**src/rtl/hazard_pkg.sv**
```systemverilog
// Shared latency encodings and default widths for the hazard scoreboard.
package hazard_pkg;
    localparam int LAT_NONE = 0;
    localparam int LAT_ALU  = 1;
    localparam int LAT_LOAD = 2;
    localparam int LAT_MUL  = 3;

    localparam int DEF_REG_ADDR_W = 5;
    localparam int DEF_MAX_LAT    = 4;
endpackage

```
**src/rtl/scoreboard_entry.sv**
```systemverilog
// One per-register result-ready countdown.
module scoreboard_entry
    import hazard_pkg::*;
#(
    parameter int LAT_W   = 3,
    parameter int MAX_LAT = DEF_MAX_LAT
) (
    input  logic             clk,
    input  logic             rst_n,
    input  logic             set,
    input  logic [LAT_W-1:0] lat,
    output logic [LAT_W-1:0] cnt
);
    localparam logic [LAT_W-1:0] MAX_L = LAT_W'(MAX_LAT);

    logic [LAT_W-1:0] dec;
    logic [LAT_W-1:0] lat_c;
    logic [LAT_W-1:0] nxt;

    always_comb begin
        dec   = (cnt != '0) ? cnt - LAT_W'(1) : '0;
        lat_c = (lat > MAX_L) ? MAX_L : lat;
        // An older, slower producer of the same register must still be waited for.
        if (set) nxt = (dec > lat_c) ? dec : lat_c;
        else     nxt = dec;
    end

    always_ff @(posedge clk) begin
        if (!rst_n) cnt <= '0;
        else        cnt <= nxt;
    end
endmodule

```
**src/rtl/hazard_scoreboard.sv**
```systemverilog
// Register-ready scoreboard producing stall, bubble and multi-cycle flush for the ID stage.
module hazard_scoreboard
    import hazard_pkg::*;
#(
    parameter int REG_COUNT   = 32,
    parameter int REG_ADDR_W  = DEF_REG_ADDR_W,
    parameter int MAX_LAT     = DEF_MAX_LAT,
    parameter int LAT_W       = 3,
    parameter int FLUSH_DEPTH = 2,
    parameter int CNT_W       = 32
) (
    input  logic                  clk,
    input  logic                  rst_n,
    input  logic                  issue_valid,
    input  logic                  issue_we,
    input  logic [REG_ADDR_W-1:0] issue_rd,
    input  logic [LAT_W-1:0]      issue_lat,
    input  logic [REG_ADDR_W-1:0] id_rs1,
    input  logic [REG_ADDR_W-1:0] id_rs2,
    input  logic                  use_rs1,
    input  logic                  use_rs2,
    input  logic                  early_use,
    input  logic                  redirect,
    output logic                  pc_write,
    output logic                  ifid_write,
    output logic                  bubble,
    output logic                  flush,
    output logic [REG_COUNT-1:0]  busy_mask,
    output logic [CNT_W-1:0]      stall_count
);
    localparam int FC_W = (FLUSH_DEPTH > 1) ? $clog2(FLUSH_DEPTH) : 1;
    localparam logic [FC_W-1:0] FC_LOAD = FC_W'(FLUSH_DEPTH - 1);

    logic [LAT_W-1:0] cnt [REG_COUNT];
    logic [FC_W-1:0]  flush_cnt;
    logic [LAT_W-1:0] thr;
    logic             haz1, haz2, stall, do_set;

    assign cnt[0]       = '0;
    assign busy_mask[0] = 1'b0;

    for (genvar i = 1; i < REG_COUNT; i++) begin : g_entry
        logic set_i;
        assign set_i = do_set && (issue_rd == REG_ADDR_W'(i));
        scoreboard_entry #(.LAT_W(LAT_W), .MAX_LAT(MAX_LAT)) u_entry (
            .clk   (clk),
            .rst_n (rst_n),
            .set   (set_i),
            .lat   (issue_lat),
            .cnt   (cnt[i])
        );
        assign busy_mask[i] = (cnt[i] != '0);
    end

    // Consumers in EX can take a forwarded value one cycle earlier than ID consumers.
    assign thr    = early_use ? '0 : LAT_W'(1);
    assign haz1   = use_rs1 && (id_rs1 != '0) && (cnt[id_rs1] > thr);
    assign haz2   = use_rs2 && (id_rs2 != '0) && (cnt[id_rs2] > thr);
    assign flush  = redirect || (flush_cnt != '0);
    assign stall  = issue_valid && (haz1 || haz2) && !flush;
    assign do_set = issue_valid && issue_we && (issue_rd != '0) && !stall && !flush;

    always_comb begin
        pc_write   = 1'b1;
        ifid_write = 1'b1;
        bubble     = 1'b0;
        if (stall) begin
            pc_write   = 1'b0;
            ifid_write = 1'b0;
            bubble     = 1'b1;
        end
    end

    always_ff @(posedge clk) begin
        if (!rst_n) begin
            flush_cnt   <= '0;
            stall_count <= '0;
        end else begin
            if (redirect)               flush_cnt <= FC_LOAD;
            else if (flush_cnt != '0)   flush_cnt <= flush_cnt - FC_W'(1);
            if (stall && (stall_count != '1)) stall_count <= stall_count + CNT_W'(1);
        end
    end
endmodule
```
**config.mk**
```make
export PLATFORM = asap7
export DESIGN_NAME = hazard_scoreboard
export DESIGN_NICKNAME = d
export VERILOG_FILES = /design/src/rtl/hazard_pkg.sv /design/src/rtl/scoreboard_entry.sv /design/src/rtl/hazard_scoreboard.sv
export SDC_FILE = /design/constraint.sdc
export NUM_CORES = 1
export LEC_CHECK = 0
export ABC_AREA = 0
export ABC_CLOCK_PERIOD_IN_PS = 1111
export CAP_MARGIN = 10
export CELL_PAD_IN_SITES_DETAIL_PLACEMENT = 0
export CELL_PAD_IN_SITES_GLOBAL_PLACEMENT = 1
export CORE_ASPECT_RATIO = 1.25
export CORE_MARGIN = 1
export CORE_UTILIZATION = 45
export CORNER = WC
export CTS_BUF_LIST = BUFx4_ASAP7_75t_R BUFx8_ASAP7_75t_R
export CTS_CLUSTER_DIAMETER = 30
export DETAILED_ROUTE_END_ITERATION = 8
export DONT_BUFFER_PORTS = 1
export PLACE_DENSITY = 0.82
export SLEW_MARGIN = 20
export SYNTH_ARGS = -nofsm -noshare
export SYNTH_HDL_FRONTEND = slang
export SYNTH_HIERARCHICAL = 1
export SYNTH_MINIMUM_KEEP_SIZE = 0
export SYNTH_SLANG_ARGS = --single-unit
```
**constraint.sdc**
```tcl
# times in ps, capacitances in fF
create_clock -name clk -period 1111 [get_ports clk]
set_input_delay 166.65 -clock clk [delete_from_list [all_inputs] [get_ports clk]]
set_output_delay 166.65 -clock clk [all_outputs]
set_load 10 [all_outputs]
```
=== Word level (Yosys, flattened, before mapping) ===
Index checks and enable logic that the tools add are counted.

* Output and inout bits: 68
* Input port bits: 26
* Register bits after elaboration: 126

* Order comparisons: 36
* Bitwise operators: 2
* Multiplexer cells: 105
* Add/subtract/negate cells: 33
* Reductions and logical operators: 80
* Eq/ne operators: 32

{| class="wikitable"
|+ Operators with widths
! operator !! number
|-
| 2-to-1 mux 3 bit || 98
|-
| > comparator 3 bit || 31
|-
| nonzero test 3 bit || 31
|-
| subtractor 3 x 1 -> 3 bit, second input constant || 31
|-
| == test 5 bit, second input constant || 16
|-
| logical AND 1 bit || 42
|-
| == test 5 x 4 -> 1 bit, second input constant || 8
|-
| adder 32 x 1 -> 32 bit, second input constant || 1
|-
| != test 32 bit, second input constant || 1
|-
| binary-select mux 3 bit (select 5 bit) || 2
|-
| == test 5 x 3 -> 1 bit, second input constant || 4
|-
| nonzero test 5 bit || 3
|-
| >= comparator 6 bit, second input constant || 2
|-
| inverter 5 -> 6 bit || 2
|-
| == test 5 x 2 -> 1 bit, second input constant || 2
|-
| > comparator 3 x 1 -> 1 bit || 2
|-
| == test 5 x 1 -> 1 bit, second input constant || 1
|-
| 2-to-1 mux 1 bit || 5
|-
| > comparator 3 bit, second input constant || 1
|-
| zero test 1 bit || 2
|-
| logical OR 1 bit || 2
|-
| subtractor 1 bit, second input constant || 1
|}

=== Longest topological paths before layout ===
Gate-level depths: netlist (run 1).

* Depth in word-level cells: 14
* Gate-level depth with buffers: 15
* Mapped depth without buffers: 12

=== Hierarchy ===
Netlist (run 1), hierarchy kept.

{| class="wikitable"
|+ Modules (own cells, without submodules)
! module !! cells an instance !! times used !! area an instance (µm²) !! sequential area each (µm²)
|-
| scoreboard_entry || 26 || 31 || 3.018 || 0.875
|-
| hazard_scoreboard || 537 || 1 || 55.827 || 9.623
|}

=== Worst setup path before layout (run 1) ===
No wires, ideal clock.

* Kind: input port to output port
* Start point: input id_rs1[0]
* End point: output bubble
* Arrival time: 769.8 ps
* Path slack: 174.6 ps
* Buffers on the path: 2
* Stages on the path: 10
* Cell sequence: BUFx6f > OR3x1 > OA211x2 > OR4x1 > OA221x2 > AO221x1 > AO22x1 > BUFx2 > NAND2x1 > INVx1

* Longest elaborated chain between the ends: 10
* Elaborated cells on any way between the ends: 12
* Classes of those cells: order compare (1); mux (4); bitwise (1); reduce/logical (6)

{| class="wikitable"
|+ Ends and longest elaborated chain
! what !! RTL line !! RTL
|-
| start: declaration || hazard_scoreboard.sv:18 || <nowiki>input logic [REG_ADDR_W-1:0] id_rs1,</nowiki>
|-
| inverter 5 -> 6 bit (implied by the code) || hazard_scoreboard.sv:57 || <nowiki>assign haz1 = use_rs1 && (id_rs1 != '0) && (cnt[id_rs1] > thr);</nowiki>
|-
| binary-select mux 3 bit (select 5 bit) || hazard_scoreboard.sv:57 ||
|-
| 2-to-1 mux 3 bit (implied by the code) (2 in a row) || hazard_scoreboard.sv:57 ||
|-
| > comparator 3 x 1 -> 1 bit || hazard_scoreboard.sv:57 ||
|-
| logical AND 1 bit * || hazard_scoreboard.sv:57 ||
|-
| logical OR 1 bit * || hazard_scoreboard.sv:60 || <nowiki>assign stall = issue_valid && (haz1 || haz2) && !flush;</nowiki>
|-
| logical AND 1 bit * (2 in a row) || hazard_scoreboard.sv:60 ||
|-
| 2-to-1 mux 1 bit * || hazard_scoreboard.sv:67 || <nowiki>if (stall) begin</nowiki>
|-
| end: declaration || hazard_scoreboard.sv:26 || <nowiki>output logic bubble,</nowiki>
|}

Every way passes the cells marked *; elsewhere a longest branch is shown, timed or not. The select of a mux whose other input is x is not followed.

=== Worst setup path in the final report (run 1) ===
* Start point: register g_entry[14].u_entry.cnt[1]
* End point: output ifid_write

* Longest elaborated chain between the ends: 9
* Elaborated cells on any way between the ends: 14
* Classes of those cells: order compare (2); mux (7); reduce/logical (5)

{| class="wikitable"
|+ Ends and longest elaborated chain
! what !! RTL line !! RTL
|-
| start: declaration || scoreboard_entry.sv:12 || <nowiki>output logic [LAT_W-1:0] cnt</nowiki>
|-
| start signal: assignment || scoreboard_entry.sv:30 || <nowiki>else cnt <= nxt;</nowiki>
|-
| binary-select mux 3 bit (select 5 bit), on equally long branches || hazard_scoreboard.sv:57, hazard_scoreboard.sv:58 ||
|-
| 2-to-1 mux 3 bit, on equally long branches (2 in a row) || hazard_scoreboard.sv:57, hazard_scoreboard.sv:58 ||
|-
| > comparator 3 x 1 -> 1 bit, on equally long branches || hazard_scoreboard.sv:57, hazard_scoreboard.sv:58 ||
|-
| logical AND 1 bit, on equally long branches || hazard_scoreboard.sv:57, hazard_scoreboard.sv:58 ||
|-
| logical OR 1 bit * || hazard_scoreboard.sv:60 ||
|-
| logical AND 1 bit * (2 in a row) || hazard_scoreboard.sv:60 ||
|-
| 2-to-1 mux 1 bit * || hazard_scoreboard.sv:67 ||
|-
| end: declaration || hazard_scoreboard.sv:25 || <nowiki>output logic ifid_write,</nowiki>
|}

Marked as above.

==> results of run 1 <==
-- worst register-to-register path, stage by stage, from the launching register on --
cell	delay, ps
DFFHQNx1	98
INVx2	34
OR3x1	50
OA211x2	54
OR4x1	62
OA221x2	57
AO221x1	56
AOI22x1	77
AND4x1	149
AND5x1	86
OA21x2	43
AND4x1	44
AO21x2	25
-- power breakdown --
| group | internal (mW) | switching (mW) | total (mW) |
|---|---|---|---|
| sequential | 0.106 | 0.000187 | 0.106 |
| clock | 0.0462 | 0.0469 | 0.0932 |
| combinational | 0.00932 | 0.0113 | 0.0225 |
-- logic make-up after synthesis --
kind of cell | Yosys count | share of synthesized area (%)
and+or+nand+nor | 536 | 35.2
AOI/OAI and AO/OA | 454 | 31.8
buffers and inverters | 226 | 8.41
DFF | 126 | 24.6
other | 1 | 0.0293
-- flip-flops by register name (all words and copies together) (netlist names) --
register	flops
flush_cnt	1
g_entry.u_entry/cnt	93
stall_count	32
-- Yosys cell counts --
| cell | count |
|---|---|
| AOI22x1 | 2 |
| OA33x2 | 1 |
| OR2x2 | 21 |
| AND4x2 | 3 |
| OA21x2 | 110 |
| BUFx2 | 37 |
| AO21x1 | 143 |
| BUFx6f | 5 |
| BUFx3 | 4 |
| TIELOx1 | 1 |
| AOI21x1 | 8 |
| NAND2x1 | 21 |
| OR4x1 | 16 |
| AO22x1 | 3 |
| OAI21x1 | 1 |
| DFFHQNx1 | 126 |
| NOR2x1 | 13 |
| OR3x1 | 69 |
| AND4x1 | 85 |
| AO221x1 | 12 |
| NAND3x1 | 32 |
| NAND2x2 | 1 |
| AO32x1 | 2 |
| AND3x1 | 111 |
| AND2x2 | 90 |
| AO21x2 | 62 |
| OR5x1 | 34 |
| AND2x4 | 1 |
| OAI22x1 | 2 |
| AOI221x1 | 1 |
| INVx2 | 63 |
| OA221x2 | 2 |
| OR3x2 | 31 |
| AO31x2 | 1 |
| AOI211x1 | 3 |
| AND5x1 | 8 |
| OA211x2 | 100 |
| INVx1 | 117 |
| OA22x2 | 1 |
-- per-stage QoR --
stage / cell area (µm²) / instances / worst slack (ps)
after floorplan: 149 / 1343 / 175
after detailed placement: 150 / 1450 / 186
after global placement: 150 / 1450 / 188
after CTS: 155 / 1482 / 231
after global routing: 155 / 1482 / 211
final: 155 / 1482 / 232
-- area by class of cell --
cell class / count / share of cell area, %
clock buffers: 18 / 1.99
clock inverters: 14 / 0.858
inverters: 180 / 5.69
multi-input cells: 990 / 64.7
flip-flops and latches: 126 / 23.8
well taps: 150 / 2.83
tie cells: 1 / 0.0283
repair buffers: 3 / 0.141
-- layout by cell type (no fill, tap or decap), drive strengths merged, types with 2 or more instances in the layout --
cell	n
OR2	21
INV	193
NOR2	13
OAI22	2
AND4	88
BUF	21
OR4	16
NAND3	32
OR3	100
NAND2	22
AO221	12
AOI211	3
AOI21	8
OR5	34
AND2	91
OA21	110
AND5	8
AND3	111
DFFHQN	126
AO21	205
AO22	3
OA221	2
AOI22	2
OA211	100
AO32	2
-- metal layers --
metal  global-route usage, %  up-vias  wire length [µm]
M2                      22.7     7088              1340
M6                    0.0151        0                 0
M4                      3.45       74               382
M5                      2.28        2                79
M3                      22.6      756              1930
M7                    0.0273        -                 0
M1                         -     4944                 -
-- worst max path at each step --
stage                                          startpoint                                    end  slack, ps
finish              g_entry[14].u_entry/cnt[1]$_SDFF_PN0_                             ifid_write        232
floorplan                                       id_rs1[0]                                 bubble        175
global route        g_entry[14].u_entry/cnt[1]$_SDFF_PN0_                             ifid_write        211
global placement                                id_rs1[0]  g_entry[31].u_entry/cnt[0]$_SDFF_PN0_        188
CTS                 g_entry[14].u_entry/cnt[1]$_SDFF_PN0_                             ifid_write        231
detailed placement                              id_rs1[0]  g_entry[31].u_entry/cnt[1]$_SDFF_PN0_        186
==> impl_results.md, run 1 <==
* Status: finished, violations left
* Failing checks: max-slew violations
* Iter 0 DRT Violations at ~400
* Slew margin rel. at -29.0%
* Worst Hold Class: in2reg
* R2R Setup Slk at 252 ps
* DRC errors left at 0
* I/O pin count at 94
* CTS H-Tree Depth at 4
* Largest net degree at the start of global routing at about 180
* Hold Violations, Final at 0
* DRT antenna net count at 0
* Avg Inst Size Synth at 0.111 µm²
* Full die area at 409 µm²
* Area of the multi-input gates at between 100 and 150 µm²
* CTS Sinks at between 100 and 150
* Synth cell types at 39
* Static Leak at 2220 nW
* Fin Setup TNS at 0 ps
* Hold path cells at 1
* Wire length after detailed routing at approximately 3.7 mm
* Worst Hold End: flush_cnt$_SDFF_PN0_
* CTS resizes at 0
* CP endpoint kind: output pin
* Max stage delay cell, worst path: BUFx2
* Vias after detailed routing at between 10000 and 15000
* Fin crit period at 879 ps
* Cell type with the largest total area after synthesis: DFFHQNx1
* Worst R2R Start: g_entry[14].u_entry/cnt[1]$_SDFF_PN0_
* CTS Hold Bufs at 0
* RSZ-0062 raised after global routing: no
* CTS tree: done
* CP max stage delay at ~100 ps
* Fmax at about 1100 MHz
* Total grt overflow at 0
* Worst Tran Pin Value at 413 ps
* Vias per inst at 8.68
* Chip Width at about 18 µm
* WP depth at 9
* Worst-path cell chain: INVx2 > OR3x1 > OA211x2 > OR4x1 > OA221x2 > AO221x1 > AO22x2 > NAND2x1 > BUFx2
* Critical Path Start Type: flip-flop
* VDD IR max at between 0.8 and 0.9 mV
* Area contributors post-synth: DFFHQNx1 25%, AO21x1 8.4%, OA211x2 7.8%, OA21x2 7.5%, AND3x1 6.5%
* Final design utilization at 47.0%
* Synth Warn # at 63
* Slew Viols, Final at 67
* Power Total at between 0.2 and 0.25 mW
* Synth Register Bits at 126
* Final HPWL DP at between 2 and 2.5 mm
* Crit path arrival time at ~710 ps
* First-pass GRT wire length at about 5.7 mm
* Hold Slack at 52.5 ps
* Gp weighted congestion at between 0.5 and 0.6
* Setup Skew at between 8 and 9 ps
* Fillers at between 1500 and 2000
* Worst R2R Path Depth at 12
* Clock-pin slew on the worst setup and hold paths at approximately 26 ps
* Cells after synthesis at 1343
* Core area at about 330 µm²
* Clock latency at the later pin of the worst-skew pair at 120 ps
* Cell Area, Synth at 149 µm²
* Layout area overhead at 3.50%
* Fraction of layout instances using a drive strength above 1 at between 30% and 40%
* Sequential-to-total area share from yosys stat at 24.6%
* Num CTS Buffers at 17
* Final setup violating endpoints at 0
* Syn Nets at ~1400
* Register area at 36.7 µm²
* Initial Utilization at between 40% and 50%
* Fin nets at roughly 1300
* Gr usage total at a little over a tenth
* Rows at 75
* Avg WL per Cell at between 2 and 3 µm
* Period utilization at between 70 and 80%
* Port buffer count at 0
* RR Endpoint: g_entry[31].u_entry/cnt[1]$_SDFF_PN0_
* DR pass1 iterations at 4
* Top delay family on crit path: compound AO/OA/AOI/OAI gates
* CP max FO at 7
* Crit path kind: reg2out
* Root Buffer: BUFx4
* WP data required at approximately 940 ps
* Hold Startpoint: redirect
* Post-CTS Setup Bufs at 0
* P per Cell Area at around 1400 nW/µm²
* # diodes at 0
* WP buf/inv at 2
* Die H at 22.4 µm
* Max-cap viol count at 0
* Area share of the largest cell type after synthesis at around 25%
* Clk buf depth at 2
* Vias in the first global route at roughly 11000
Note: power is estimated with default switching activity, not from simulation.
==> run 2, diff against run 1 <==
ABC_AREA = 1   (was 0)
ABC_CLOCK_PERIOD_IN_PS = 820   (was 1111)
clock period = 820 ps   (was 1111 ps; I/O delays follow)
==> run 2 against run 1 <==
  * Utilization decreased by 0.85 points
  * The flow now finishes without violations
  * Hold slack got worse by 17 ps
  * Final cell count increased by 40%
  * First-iteration DRC count decreased by 60%
  * Largest cell class unchanged
==> impl_results.md, run 2 <==
* Vias in the first global route at ~14000
* CP endpoint kind: output pin
* Chip Width at 21.5 µm
* Period utilization at approximately 91%
* # diodes at 0
* Final WS setup at between 70 and 80 ps
* Fraction of layout instances using a drive strength above 1 at a little over a fifth
* Area share of the largest cell type after synthesis at around 17%
* Cell count after placement at between 2000 and 2500
* Power Total at roughly 0.33 mW
* Crit path kind: reg2out
* CTS Sinks at about 130
* Avg Inst Size Synth at 0.110 µm²
* Iter 0 DRT Violations at roughly 160
* Primary FF master, synth: DFFHQNx1
* Area contributors post-synth: DFFHQNx1 17%, AOI21x1 17%, OAI21x1 13%, NAND2x1 7.9%, NOR2x1 7.1%
* Largest net degree at the start of global routing at 65
* Clk buf depth at 2
* Post-CTS Setup Bufs at 0
* Cell type with the largest total area after synthesis: DFFHQNx1
* Hold Startpoint: redirect
* P per Cell Area at roughly 1500 nW/µm²
* Register with the most flip-flops: g_entry.u_entry/cnt
* Full die area at ~560 µm²
* Count leader, synth: AOI21x1
* Static Leak at 2920 nW
* Synth Warn # at 63
* Fin nets at roughly 1900
* Crit path arrival time at 622 ps
* Synth Register Bits at approximately 130
* R2R Setup Slk at around 85 ps
* Syn Nets at about 2000
* Slew margin rel. at 21.1%
* Switching share of power at between 20% and 30%
* Root Buffer: BUFx8
* Final HPWL DP at 3.48 mm
* Fin area at 215 µm²
* Pre-CTS WS at around 33 ps
* Fmax at between 1000 and 1500 MHz
* Worst Hold Class: in2reg
* Final cell count without fillers at about 2100
* DRT antenna net count at 0
* Critical Path Start Type: flip-flop
* Worst Tran Pin Value at roughly 250 ps
* Total grt overflow at 0
* Clk pwr share at 41.8%
* Synth cell types at 37
* Commonest non-fill, non-tap cell in the layout: AOI21x1
* Cells after synthesis at 1931
* VDD IR max at 0.904 mV
* Cell Area, Synth at between 200 and 250 µm²
* Fin Setup TNS at 0 ps
* CTS Hold Bufs at 0
* Initial Utilization at a little under half
* Most frequent cells in the layout: 304 x AOI21x1, 293 x INVx1, 229 x OAI21x1, 191 x NAND2x1, 172 x NOR2x1
* CTS resizes at 0
* CTS tree: done
* Sequential-to-total area share from yosys stat at between 10% and 20%
* Flop pwr share at around 44%
* RR Endpoint: g_entry[31].u_entry/cnt[0]$_SDFF_PN0_
* Comb pwr share at approximately 14%
* Worst R2R Path Depth at 18
* Num CTS Buffers at 17
* Hold path cells at 1
* I/O pin count at 94
* Rows at between 80 and 90
* Gr usage total at under 10%
* Dpl cell area at approximately 210 µm²
* Max reg flops at 93
* Core area at about 470 µm²
* Final setup violating endpoints at 0
* Wire length after detailed routing at 4.34 mm
* Final design utilization at between 40% and 50%
* Port buffer count at 0
* Clock latency at the later pin of the worst-skew pair at approximately 94 ps
* CTS H-Tree Depth at 4
* CP max FO at 17
* Vias per inst at 7.02
* Die H at between 20 and 30 µm
* Internal power component at between 0.2 and 0.25 mW
* Layout area overhead at 0.959%
* Status: finished clean
* Largest registers: g_entry.u_entry/cnt (93), stall_count (32), flush_cnt (1)
* Hold Slack at between 30 and 40 ps
* Vias after detailed routing at approximately 15000
* Most frequent cells after synthesis: 304 x AOI21x1, 294 x INVx1, 229 x OAI21x1, 191 x NAND2x1, 172 x NOR2x1
* WP data required at between 600 and 700 ps
* First-pass GRT wire length at 6.87 mm
* Post-synth ARST share at 0%
* Slew Viols, Final at 0
* Setup Skew at just over 7 ps
* Avg WL per Cell at 2.09 µm
* Worst Hold End: flush_cnt$_SDFF_PN0_
* Hold Violations, Final at 0
* Fin crit period at 745 ps
* Max-cap viol count at 0
* Psw at roughly 0.087 mW
* Worst R2R Start: g_entry[30].u_entry/cnt[2]$_SDFF_PN0_
* Clock-pin slew on the worst setup and hold paths at between 20 and 25 ps
* DRC errors left at 0
* RSZ-0062 raised after global routing: no
* Gp weighted congestion at between 0.5 and 0.6
* DR pass1 iterations at 4
## run 2: changes by cell type in the layout (fill, tap and decap cells not counted), moves of 50 or more
cell / previous run / this run
AOI21x1: 8 / 304
OAI21x1: 1 / 229
INVx1: 117 / 293
NAND2x1: 21 / 191
NOR2x1: 13 / 172
AO21x1: 143 / 10
OA211x2: 100 / 1
AND3x1: 111 / 16
INVx4: 2 / 96
AND4x1: 85 / 4
OA21x2: 110 / 45
AO21x2: 62 / 0
INVx2: 67 / 17
## run 2: how the worst max path moves through the flow
stage | cells after the start | startpoint | slack (ps) | endpoint
floorplan | 13 | early_use | 128 | pc_write
CTS | 12 | g_entry[1].u_entry/cnt[1]$_SDFF_PN0_ | 75 | pc_write
global route | 20 | g_entry[27].u_entry/cnt[2]$_SDFF_PN0_ | 48 | g_entry[31].u_entry/cnt[0]$_SDFF_PN0_
detailed placement | 18 | id_rs2[0] | 33 | g_entry[31].u_entry/cnt[0]$_SDFF_PN0_
global placement | 18 | id_rs2[0] | 40 | g_entry[31].u_entry/cnt[0]$_SDFF_PN0_
finish | 12 | g_entry[1].u_entry/cnt[1]$_SDFF_PN0_ | 75 | pc_write
## run 2: cell type report
cell class              instances  area (µm²)
flip-flops and latches        126        36.7
clock inverters                 5       0.350
repair buffers                 12        1.05
multi-input cells            1298         143
inverters                     436        24.4
fillers                      2440         251
well taps                     178        5.19
tie cells                       1      0.0437
clock buffers                  26        4.33
## run 2: layer usage
metal	wire length [µm]	GRT usage [%]
M2	1510	18.9
M3	2390	21.6
M7	0	0
M6	0	0
M5	68	1.72
M4	375	3.27
## run 2: power by group through the flow
stage          Sequential, mW  Clock [mW]  Combinational, mW
3_5_place_dp            0.149           0             0.0455
4_1_cts                 0.144       0.139             0.0455
5_1_grt                 0.144       0.144             0.0477
2_1_floorplan           0.149           0             0.0470
3_3_place_gp            0.149           0             0.0451
6_report                0.144       0.137             0.0456
## run 2: kinds of logic after synthesis
family | Yosys count | synth area share, %
xor+xnor | 29 | 2.19
other cells | 1 | 0.0206
simple gates | 649 | 30.9
buf+inv | 506 | 15.6
flops | 126 | 17.3
compound gates | 620 | 34.0
## run 2: worst max-delay path, cell delays in order, from the launching register on
cell      delay [ps]
DFFHQNx1         126
INVx4             25
NOR2x1            36
OAI21x1           25
AO21x1            38
NOR2x1            24
AOI21x1           20
OAI21x1           31
INVx1             21
NAND2x1           28
NOR2x2            28
OAI21x1           29
BUFx5             81
